File: src/rtl/ram_master.sv
// ram_master: drives an asynchronous single-port RAM from a host command stream or a pattern-fill engine.
// Ports: clk/rst_n (async active-low); cmd_valid/cmd_ready/cmd_wr/cmd_addr/cmd_wdata host command;
//        rsp_valid/rsp_rdata one-cycle read response; fill_start/fill_busy/fill_done pattern fill;
//        ram_addr/ram_data_in/ram_wr/ram_cs/ram_data_out RAM pins. Every output is a flop.
module ram_master #(
  parameter int ADDR_SIZE = 10,
  parameter int WORD_SIZE = 8,
  parameter int MEM_SIZE  = 1024,
  parameter int RD_WAIT   = 1
) (
  input  logic                 clk,
  input  logic                 rst_n,
  input  logic                 cmd_valid,
  output logic                 cmd_ready,
  input  logic                 cmd_wr,
  input  logic [ADDR_SIZE-1:0] cmd_addr,
  input  logic [WORD_SIZE-1:0] cmd_wdata,
  output logic                 rsp_valid,
  output logic [WORD_SIZE-1:0] rsp_rdata,
  input  logic                 fill_start,
  output logic                 fill_busy,
  output logic                 fill_done,
  output logic [ADDR_SIZE-1:0] ram_addr,
  output logic [WORD_SIZE-1:0] ram_data_in,
  output logic                 ram_wr,
  output logic                 ram_cs,
  input  logic [WORD_SIZE-1:0] ram_data_out
);
  typedef enum logic [2:0] {IDLE, W_SETUP, W_STROBE, W_HOLD, R_WAIT, R_CAP} state_t;
  localparam int CW = ADDR_SIZE + 1;
  localparam int WW = $clog2(RD_WAIT + 1);
  state_t state, state_d;
  logic [CW-1:0] cnt, cnt_d;
  logic [WW-1:0] wait_cnt, wait_d;
  logic [ADDR_SIZE-1:0] ram_addr_d;
  logic [WORD_SIZE-1:0] ram_data_in_d, rsp_rdata_d;
  logic cmd_ready_d, rsp_valid_d, fill_busy_d, fill_done_d, ram_wr_d, ram_cs_d;
  logic accept_fill, accept_cmd, fill_last, fill_next;
  // fill_start wins over a simultaneous host command, which then stays pending
  assign accept_fill = state == IDLE && fill_start;
  assign accept_cmd  = state == IDLE && cmd_ready && cmd_valid && !fill_start;
  assign fill_last   = cnt == CW'(MEM_SIZE - 1);
  assign fill_next   = fill_busy && state == W_HOLD && !fill_last;
  always_ff @(posedge clk or negedge rst_n) begin
    if (!rst_n) begin
      state       <= IDLE;
      cnt         <= '0;
      wait_cnt    <= '0;
      cmd_ready   <= 1'b0;
      rsp_valid   <= 1'b0;
      rsp_rdata   <= '0;
      fill_busy   <= 1'b0;
      fill_done   <= 1'b0;
      ram_addr    <= '0;
      ram_data_in <= '0;
      ram_wr      <= 1'b0;
      ram_cs      <= 1'b0;
    end else begin
      state       <= state_d;
      cnt         <= cnt_d;
      wait_cnt    <= wait_d;
      cmd_ready   <= cmd_ready_d;
      rsp_valid   <= rsp_valid_d;
      rsp_rdata   <= rsp_rdata_d;
      fill_busy   <= fill_busy_d;
      fill_done   <= fill_done_d;
      ram_addr    <= ram_addr_d;
      ram_data_in <= ram_data_in_d;
      ram_wr      <= ram_wr_d;
      ram_cs      <= ram_cs_d;
    end
  end
  always_comb begin
    state_d = state;
    case (state)
      IDLE:     state_d = accept_fill ? W_SETUP : !accept_cmd ? IDLE : cmd_wr ? W_SETUP : R_WAIT;
      W_SETUP:  state_d = W_STROBE;
      W_STROBE: state_d = W_HOLD;
      W_HOLD:   state_d = fill_next ? W_SETUP : IDLE;
      R_WAIT:   state_d = wait_cnt == WW'(RD_WAIT - 1) ? R_CAP : R_WAIT;
      R_CAP:    state_d = IDLE;
      default:  state_d = IDLE;
    endcase
  end
  // Strobes are decoded from the next state so they leave the flops aligned with the state itself
  always_comb begin
    cnt_d         = accept_fill ? '0 : fill_next ? cnt + CW'(1) : cnt;
    wait_d        = state == R_WAIT ? wait_cnt + WW'(1) : '0;
    cmd_ready_d   = state_d == IDLE;
    ram_cs_d      = state_d == W_SETUP || state_d == W_STROBE || state_d == R_WAIT;
    ram_wr_d      = state_d == W_STROBE;
    ram_addr_d    = accept_fill || fill_next ? cnt_d[ADDR_SIZE-1:0] : accept_cmd ? cmd_addr : ram_addr;
    ram_data_in_d = accept_fill || fill_next ? WORD_SIZE'({cnt_d, 1'b0}) : accept_cmd ? cmd_wdata : ram_data_in;
    fill_busy_d   = accept_fill || (fill_busy && !(state == W_HOLD && fill_last));
    fill_done_d   = fill_busy && state == W_HOLD && fill_last;
    rsp_valid_d   = state == R_WAIT && state_d == R_CAP;
    rsp_rdata_d   = rsp_valid_d ? ram_data_out : rsp_rdata;
  end
endmodule

File: config.mk
export PLATFORM = ihp-sg13g2
export DESIGN_NAME = ram_master
export DESIGN_NICKNAME = d
export VERILOG_FILES = /design/src/rtl/ram_master.sv
export SDC_FILE = /design/constraint.sdc
export NUM_CORES = 1
export LEC_CHECK = 0
export ABC_CLOCK_PERIOD_IN_PS = 1300
export BUFFER_PORTS_ARGS = -buffer_cell sg13g2_buf_2
export CORE_ASPECT_RATIO = 0.8
export CORE_MARGIN = 25
export CORE_UTILIZATION = 45
export CTS_BUF_LIST = sg13g2_buf_4
export DETAILED_ROUTE_END_ITERATION = 6
export PLACE_DENSITY = 0.74
export SYNTH_ARGS = -nofsm -noshare
export SYNTH_HDL_FRONTEND = slang
export SYNTH_SLANG_ARGS = --single-unit
File: constraint.sdc
create_clock -name clk -period 1.3 [get_ports clk]
set_clock_uncertainty 0.15 [all_clocks]
set_input_delay 0.065 -clock clk [delete_from_list [all_inputs] [get_ports clk]]
set_output_delay 0.065 -clock clk [all_outputs]
set_load 0.02 [all_outputs]
==> results of run 1 <==
## routing by layer
metal,global-route usage,share of wire,vias to the layer above
Metal1,-,-,1016
Metal3,0.08699,0.41,28
Metal4,0.002236,0.020,0
Metal2,0.1541,0.57,831
Metal5,0,0,-
## state kept, by name, indices dropped and copies added (netlist names)
| register | flops |
|---|---|
| fill_done | 1 |
| state | 3 |
| rsp_rdata | 8 |
| ram_data_in | 8 |
| fill_busy | 1 |
| ram_cs | 1 |
| ram_addr | 10 |
| cnt | 11 |
| cmd_ready | 1 |
| rsp_valid | 1 |
| ram_wr | 1 |
## report_power, final
group	switching [mW]	total [mW]	internal [mW]
sequential	0.186	2.97	2.78
combinational	1.16	2.23	1.07
clock	0.320	0.591	0.271
## critical path, cell delays in order, from the launching register on
cell and delay [ps]:
dfrbpq_2 200, nand4_1 150, or4_1 250, a21oi_2 120, buf_8 110, buf_8 70, o21ai_1 50, a22oi_1 90
## cell usage in the layout (no fill, tap or decap), types with 4 or more instances in the layout
cell type,netlist,layout
mux2_1,11,11
nor2b_1,4,4
a22oi_1,16,16
nand4_1,5,5
nor2_1,4,4
buf_8,4,5
xnor2_1,8,8
nand2_2,0,5
dlygate4sd3_1,0,29
o21ai_1,20,20
dfrbpq_2,0,5
buf_2,0,68
buf_1,5,32
buf_4,0,14
nand2_1,28,23
nand3_1,5,5
dfrbpq_1,46,41
inv_1,21,28
## cells by family (layout without fill, tap and decap cells)
group / after synthesis / after routing / share of synthesized area
simple gates: 64 / 64 / 0.1437
xor+xnor: 11 / 11 / 0.04119
flops: 46 / 46 / 0.5813
compound gates: 41 / 41 / 0.1075
mux: 11 / 11 / 0.05148
buf+inv: 31 / 176 / 0.07488
## cell usage after synthesis, types with 5 or more instances
| cell type | instances |
|---|---|
| inv_1 | 21 |
| nand2_1 | 28 |
| buf_1 | 5 |
| a22oi_1 | 16 |
| o21ai_1 | 20 |
| xnor2_1 | 8 |
| nand3_1 | 5 |
| nand4_1 | 5 |
| mux2_1 | 11 |
| dfrbpq_1 | 46 |
## what timing repair did
item                                   4_1_cts  5_1_grt
endpoints found under the hold margin       34        1
setup endpoints to repair                    6       32
setup buffers                                1        3
gates resized for setup                      1       20
pin swaps                                    0       11
hold buffers                                28        1
## per-stage QoR
| stage | worst slack (ps) | instance area [um2] |
|---|---|---|
| after floorplan | -36.21 | 3885 |
| after CTS | -6.045 | 5274 |
| after global routing | -117.5 | 5427 |
| after global placement | 42.69 | 4634 |
| after detailed placement | 5.057 | 4634 |
| final | -43.16 | 5427 |
## final timing paths
kind	start	endpoint	slack (ps)
min	cmd_valid	state[2]$_DFF_PN0_	100
max reg2reg	cnt[4]$_DFF_PN0_	ram_data_in[3]$_DFFE_PN0P_	-40
min reg2reg	cnt[8]$_DFF_PN0_	cnt[8]$_DFF_PN0_	150
max	cnt[4]$_DFF_PN0_	ram_data_in[3]$_DFFE_PN0P_	-40
min in group asynchronous	rst_n	rsp_rdata[0]$_DFFE_PN0P_	260
max in group asynchronous	rst_n	cnt[2]$_DFF_PN0_	370
## area by class of cell
class                   instances  area [um2]
repair buffers                139        1513
fillers                       392        2765
inverters                      21       114.3
clock inverters                 7       38.10
multi-input cells             127        1368
clock buffers                   9       130.6
flip-flops and latches         46        2263
==> metrics, run 1 <==
first-pass GRT wire length 13130 um; Inserted Diodes 0; DRC 0; root buffer cell buf_4; final wirelength 8779 um; port buffer count 62; Worst-Skew Late Latency 240 ps; largest net degree at the start of global routing 9; Crit path required time 1250 ps; total chip power 5.789 mW; WL Metal2 4970 um; Synth top area share 0.5813; htree depth 3; P per Cell Area 1067 nW/um2; GPL Wtd Cong 0.5279; hold path depth 5; Syn Nets 235; first drt pass iteration count 4; final core occ 0.6625; CTS tree done; post-synthesis sequential area ratio 0.5813; DR iter-0 viols 102; post-route insts no fill 349; Hold Fails Final Rpt 0; Max Cap Viol 0; Initial Utilization 0.4733; Metal4 WL post-DR 175 um; RSZ-0062 raised after global routing yes; crit path capture type register; post-DR wirelength/cell 25.15 um; FP Rows 21; Critical Path AT 1290 ps; fin crit period 1343 ps; share of layout cells above drive strength 1 0.2923; synthesized area per cell 19.01 um2; core area 8192 um2; final hold slack 95.74 ps; GRT Overall Usage 0.05872; CP Max Fanout 5; worst hold path class input pin to register; Yosys top cell by area dfrbpq_1; vias in the first global route 1935; Yosys warnings 1; number of vias per cell 5.372; crit path launch type register; Final Net Count 375; Synth Instances 204; Top FF cell, synth dfrbpq_1; total grt overflow 0; die width 153.8 um; clock slew at reported path FFs 50 ps; initial antenna violation count 0; Leakage Power 215.7 nW; failing checks setup timing; Inst Count DP 300; DIE HEIGHT 133.0 um; DR WL Metal3 3633 um; P&R area growth vs syn 39.96%; status finished, violations left; HPWL after detailed placement 6593 um; post-synth cell types 26; Max Slew Vio Count 0; # Taps 0; clock sink count 46; max-fanout violation count 0; mapped cell area 3877 um2; Rel. slew slack 0.9250; Slew @ Worst Pin 188.1 ps; Register-to-Register Path Depth 7; Setup TNS -442.9 ps; kind of critical path register to register; Via Count 1875; CTS Buffer Depth 2; top cells by area, synth dfrbpq_1 (58%), nand2_1 (5.2%), mux2_1 (5.1%); VDD IR max 14900 uV; Max Freq 744.5 MHz; Num CTS Buffers 9; Die Area 20460 um2; final worst setup slack -43.16 ps; ANT nets after route 0; IO Count 63; fin crit share 1.033; Synth Register Bits 46; final setup vio count 21
(Power assumes the default switching activity.)
==> inputs of run 2 (changes only) <==
RECOVER_POWER = 100   (was not set)
==> run 2 against run 1 <==
The flow still finishes with violations (setup timing). Core utilization fell by 0.82 points. Hold slack got worse by 2.1 ps. Count of clock-buffer cells in the layout did not move. Combinational power fell by 4%. Sequential power barely moved. Design area fell by 1.2%. Sequential share of layout area rose by 0.49 points. Clock power barely moved. Non-clock buffer count did not move. Power fell by 1.8%. Largest power group unchanged.
==> metrics, run 2 (synthesis gave the netlist of run 1 again) <==
DRC 0 (unchanged); CP Max Fanout 5 (unchanged); VDD IR max 20880 uV (+40%); CTS tree done; FP Rows 21 (unchanged); final setup vio count 21 (unchanged); Area after DPL 4634 um2 (unchanged); htree depth 3 (unchanged); Die Area 20460 um2 (unchanged); clock slew at reported path FFs 50 ps (about the same); crit path launch type register; root buffer cell buf_4; CP max-delay cell or4_1; port buffer count 62 (unchanged); Critical Path AT 1290 ps (about the same); Inserted Diodes 0 (unchanged); first drt pass iteration count 4 (unchanged); HPWL after detailed placement 6593 um (unchanged); Slew @ Worst Pin 240.3 ps (+52.23 ps); Crit path required time 1250 ps (about the same); post-route insts no fill 349 (unchanged); critical-path cell list nand4_1, or4_1, a21oi_2, buf_8, buf_8, o21ai_1, a22oi_1; Setup WS pre-CTS 5.057 ps (unchanged); share of layout cells above drive strength 1 0.1862 (-0.1060); CTS Buffer Depth 2 (unchanged); Inst Count DP 300 (unchanged); final worst setup slack -41.21 ps (+1.948 ps); commonest non-fill, non-tap cell in the layout buf_1; final wirelength 8683 um (-1.1%); r2r setup slk -40 ps (about the same); fin crit share 1.032 (-0.001499); GRT Overall Usage 0.05872 (unchanged); Initial Utilization 0.4733 (unchanged); Max Freq 745.6 MHz (+0.15%); most frequent cells in the layout buf_1 (68), dfrbpq_1 (42), buf_2 (32); slowest stage delay, CP 250 ps (about the same); post-DR wirelength/cell 24.88 um (-1.1%); clock sink count 46 (unchanged); initial antenna violation count 0 (unchanged); Max Cap Viol 0 (unchanged); total grt overflow 0 (unchanged); IO Count 63 (unchanged); Filler Cell Count 420 (+7.1%); largest reg by FF count cnt; Max Slew Vio Count 0 (unchanged); Via Count 1892 (+0.91%); die width 153.8 um (unchanged); failing checks setup timing; biggest regs cnt: 11 flops, ram_addr: 10 flops; Final Net Count 375 (unchanged); Leakage Power 214.6 nW (-0.53%); ANT nets after route 0 (unchanged); Worst-Skew Late Latency 240 ps (about the same); Rel. slew slack 0.9042 (-0.02083); crit path capture type register; P per Cell Area 1061 nW/um2 (-0.55%); design area 5360 um2 (-1.2%); total chip power 5.686 mW (-1.8%); kind of critical path register to register; P&R area growth vs syn 38.23%; max reg flops 11 (unchanged); RSZ-0062 raised after global routing yes; Num CTS Buffers 9 (unchanged); Hold Fails Final Rpt 0 (unchanged); most frequent CP cell buf_8; max-fanout violation count 0 (unchanged); vias in the first global route 1935 (unchanged); core area 8192 um2 (unchanged); largest net degree at the start of global routing 9 (unchanged); worst hold path class input pin to register; DIE HEIGHT 133.0 um (unchanged); status finished, violations left; first-pass GRT wire length 13130 um (unchanged); # Taps 0 (unchanged); DR iter-0 viols 82 (-20%); number of vias per cell 5.421 (+0.91%); fin crit period 1341 ps (-1.948 ps); GPL Wtd Cong 0.5279 (unchanged)
==> run 2: power by group <==
group          total [mW]  switching [mW]  internal (mW)
combinational        2.14            1.15          0.988
sequential           2.96           0.178           2.78
clock               0.593           0.322          0.271
total                5.69            1.65           4.04
==> run 2: final timing paths <==
kind,startpoint,end,cells after the start
max,cnt[4]$_DFF_PN0_,ram_data_in[3]$_DFFE_PN0P_,7
min,cmd_valid,state[2]$_DFF_PN0_,5
max reg2reg,cnt[4]$_DFF_PN0_,ram_data_in[3]$_DFFE_PN0P_,7
min reg2reg,cnt[8]$_DFF_PN0_,cnt[8]$_DFF_PN0_,2
max in group asynchronous,rst_n,cnt[1]$_DFF_PN0_,4
min in group asynchronous,rst_n,rsp_rdata[0]$_DFFE_PN0P_,2
==> run 2: area by class of cell <==
class / instances / area, um2 / area share
repair buffers: 139 / 1448 / 0.2701
multi-input cells: 127 / 1368 / 0.2552
inverters: 21 / 114.3 / 0.02133
clock buffers: 9 / 130.6 / 0.02437
clock inverters: 7 / 38.10 / 0.007109
flip-flops and latches: 46 / 2261 / 0.4218
==> run 2: critical path, delay by kind of cell (launching register included) <==
family,cells,cell delay (ps)
AOI/OAI and AO/OA,3,260
buffers and inverters,2,180
DFF,1,200
and+or+nand+nor,2,400
==> run 2: per-stage QoR <==
stage	hold slack (ps)	util	TNS (ps)
after floorplan	-2.733	-	-245.9
after global routing	113.4	0.6543	-2306
after detailed placement	67.81	0.5657	0
after CTS	-90.94	0.6439	-16.44
final	93.65	0.6543	-428.1
after global placement	64.82	0.5657	0
==> run 2: per-layer routing <==
metal   vias to the layer above  global-route usage  wire [um]
Metal4                        0            0.002236        165
Metal3                       40             0.08699       3615
Metal1                     1018                   -          -
Metal2                      834              0.1541       4902
Metal5                        -                   0          0
==> run 2: timing repair <==
action | CTS | global route
endpoints found under the hold margin | 34 | 1
gates resized for setup | 1 | 20
setup endpoints to repair | 6 | 32
pin swaps | 0 | 11
setup buffers | 1 | 3
hold buffers | 28 | 1
==> inputs of run 3 (changes only) <==
--- a/config.mk
+++ b/config.mk
@@ -7,3 +7,3 @@
 export LEC_CHECK = 0
-export ABC_CLOCK_PERIOD_IN_PS = 1300
+export ABC_CLOCK_PERIOD_IN_PS = 1120
 export BUFFER_PORTS_ARGS = -buffer_cell sg13g2_buf_2
@@ -12,3 +12,2 @@
 export CORE_UTILIZATION = 45
-export CTS_BUF_LIST = sg13g2_buf_4
 export DETAILED_ROUTE_END_ITERATION = 6
==> constraint.sdc (replaced) <==
create_clock -name clk -period 1.12 [get_ports clk]
set_clock_uncertainty 0.15 [all_clocks]
set_input_delay 0.112 -clock clk [delete_from_list [all_inputs] [get_ports clk]]
set_output_delay 0.112 -clock clk [all_outputs]
set_load 0.02 [all_outputs]
==> run 3 against run 2 <==
Clock power is 19% higher. Highest routed layer is now Metal5. The flow still finishes with violations (setup timing). First-iteration DRC count is 20% higher. Setup slack worse by 120 ps. Core utilization is 1.6 points higher. Sequential power is 16% higher. Register-to-register slack worse by 120 ps. Power is 17% higher. Via count is 3.2% higher. Combinational power is 18% higher. Critical endpoint is now ram_addr[4]$_DFFE_PN0P_. Critical path type unchanged. Design area is 2.5% higher.
==> metrics, run 3 (synthesis gave the netlist of run 1 again) <==
status finished, violations left; failing checks setup timing; crit path launch type register; switching part of the total power 0.2874 (-0.002556); IO Count 63 (unchanged); Inserted Diodes 0 (unchanged); hold path depth 3 (-2); r2r setup slk -160 ps (-120 ps); Rel. slew slack 0.9166 (+0.01245); DR WL Metal3 3718 um (+2.8%); max reg flops 11 (unchanged); Hold Fails Final Rpt 0 (unchanged); hold path endpoint ram_data_in[1]$_DFFE_PN0P_; Metal4 WL post-DR 208 um (+26%); largest reg by FF count cnt; FP Rows 21 (unchanged); HP Start cmd_wdata[1]; switching pwr 1.916 mW (+16%); VDD IR max 8065 uV (-61%); GPL Wtd Cong 0.5227 (-0.99%); DRC 0 (unchanged); CTS tree done; total grt overflow 0 (unchanged); vias in the first global route 2047 (+5.8%); largest net degree at the start of global routing 9 (unchanged); Slew @ Worst Pin 209.1 ps (-31.21 ps); Max Slew Vio Count 0 (unchanged); Register-to-Register Path Depth 7 (unchanged); max-fanout violation count 0 (unchanged); sequential share of power 0.516 (-0.004); worst hold path class input pin to register; post-DR wirelength/cell 24.22 um (-2.6%); DR iter-0 viols 98 (+20%); first drt pass iteration count 4 (unchanged); HPWL after detailed placement 6486 um (-1.6%); final wirelength 8671 um (-0.14%); clock sink count 46 (unchanged); root buffer cell buf_4; share of layout cells above drive strength 1 0.2235 (+0.03722); Final Net Count 384 (+2.4%); Num CTS Buffers 9 (unchanged); Crit path required time 1060 ps (-190 ps); Reg-to-Reg End ram_addr[4]$_DFFE_PN0P_; final worst setup slack -158.3 ps (-117.1 ps); P&R area growth vs syn 41.65%; Clock Power Share 0.106 (+0.002); crit path capture type register; core area 8192 um2 (unchanged); highest metal used Metal5; Max Cap Viol 0 (unchanged); kind of critical path register to register; Worst-Skew Late Latency 230 ps (about the same); GRT Overall Usage 0.05770 (-0.001020); fin crit share 1.141 (+0.1096); port buffer count 62 (unchanged); commonest non-fill, non-tap cell in the layout buf_1; Via Count 1953 (+3.2%); biggest regs cnt: 11 flops, ram_addr: 10 flops; Critical Path AT 1220 ps (-70 ps); Leakage Power 208.7 nW (-2.8%); total chip power 6.667 mW (+17%); Die Area 20460 um2 (unchanged); WL Metal2 4732 um (-3.5%); CTS Buffer Depth 2 (unchanged); CP Max Fanout 8 (+3); ANT nets after route 0 (unchanged); RSZ-0062 raised after global routing yes; number of vias per cell 5.455 (+0.63%); final setup vio count 34 (+62%); r2r startpoint cnt[2]$_DFF_PN0_; clock slew at reported path FFs 50 ps (about the same); htree depth 3 (unchanged); Filler Cell Count 406 (-3.3%); internal power 4.751 mW (+18%); final hold slack 19.73 ps (-73.91 ps); initial antenna violation count 0 (unchanged); Initial Utilization 0.4733 (unchanged); Max Freq 782.3 MHz (+4.9%); P per Cell Area 1214 nW/um2 (+14%); most frequent cells in the layout buf_1 (75), dfrbpq_1 (41), buf_2 (41); # Taps 0 (unchanged); fin crit period 1278 ps (-62.92 ps); combinational share of power 0.378 (+0.002); DIE HEIGHT 133.0 um (unchanged); first-pass GRT wire length 12950 um (-1.4%); die width 153.8 um (unchanged)
[run 3: cell types whose count changed in the layout (fill, tap and decap cells not counted), sizes merged]
cell	previous run	this run
buf	119	136
inv	28	23
dlygate4sd3	29	26
[run 3: worst max-delay path, cell delays in order, from the launching register on]
cell and delay [ps]:
dfrbpq_2 190, nand4_1 140, or4_1 210, a21oi_2 100
buf_2 110, buf_8 80, o21ai_1 50, a22oi_1 110
[run 3: layout make-up]
| class | count | area [um2] | area share |
|---|---|---|---|
| Multi-Input combinational cell | 127 | 1375 | 0.2504 |
| Timing Repair Buffer | 148 | 1555 | 0.2831 |
| Inverter | 21 | 121.6 | 0.02213 |
| Clock buffer | 14 | 166.9 | 0.03039 |
| Sequential cell | 46 | 2263 | 0.4120 |
| Clock inverter | 2 | 10.89 | 0.001982 |
[run 3: worst max path at each step]
stage                  startpoint                          to  cells after the start
2_1_floorplan    cnt[2]$_DFF_PN0_         cmd_ready$_DFF_PN0_                      7
3_3_place_gp     cnt[7]$_DFF_PN0_     ram_addr[8]$_DFFE_PN0P_                      7
3_5_place_dp   state[2]$_DFF_PN0_  ram_data_in[2]$_DFFE_PN0P_                      6
4_1_cts          cnt[2]$_DFF_PN0_  ram_data_in[6]$_DFFE_PN0P_                      7
5_1_grt          cnt[6]$_DFF_PN0_     ram_addr[4]$_DFFE_PN0P_                      7
6_report         cnt[2]$_DFF_PN0_     ram_addr[4]$_DFFE_PN0P_                      7
[run 3: power by group through the flow]
| stage | clock, mW | combinational [mW] | sequential [mW] |
|---|---|---|---|
| final | 0.705 | 2.52 | 3.44 |
| after global placement | 0 | 2.33 | 3.44 |
| after CTS | 0.723 | 2.55 | 3.45 |
| after detailed placement | 0 | 2.38 | 3.46 |
| after global routing | 0.808 | 2.77 | 3.49 |
| after floorplan | 0 | 1.36 | 3.78 |
[run 3: through the flow]
step | area (um2) | cells | util | TNS (ps) | worst slack [ps]
5_1_grt | 5492 | 358 | 0.6704 | -6487 | -233.8
4_1_cts | 5445 | 354 | 0.6647 | -3739 | -149.5
3_3_place_gp | 4770 | 310 | 0.5823 | -2595 | -116.1
3_5_place_dp | 4770 | 310 | 0.5823 | -4167 | -171.8
2_1_floorplan | 3955 | 204 | - | -4794 | -215.9
6_report | 5492 | 358 | 0.6704 | -3788 | -158.3
[run 3: timing repair]
action / in CTS / in global routing
setup buffers: 3 / 4
pin swaps: 7 / 9
endpoints found under the setup margin: 40 / 43
endpoints found under the hold margin: 29 / 1
hold buffers: 25 / 1
resized for setup: 16 / 17
[run 3: metal layers]
layer,vias to the layer above,GRT usage
Metal5,-,0
Metal4,2,0
Metal3,44,0.09193
Metal2,874,0.1451
Metal1,1033,-
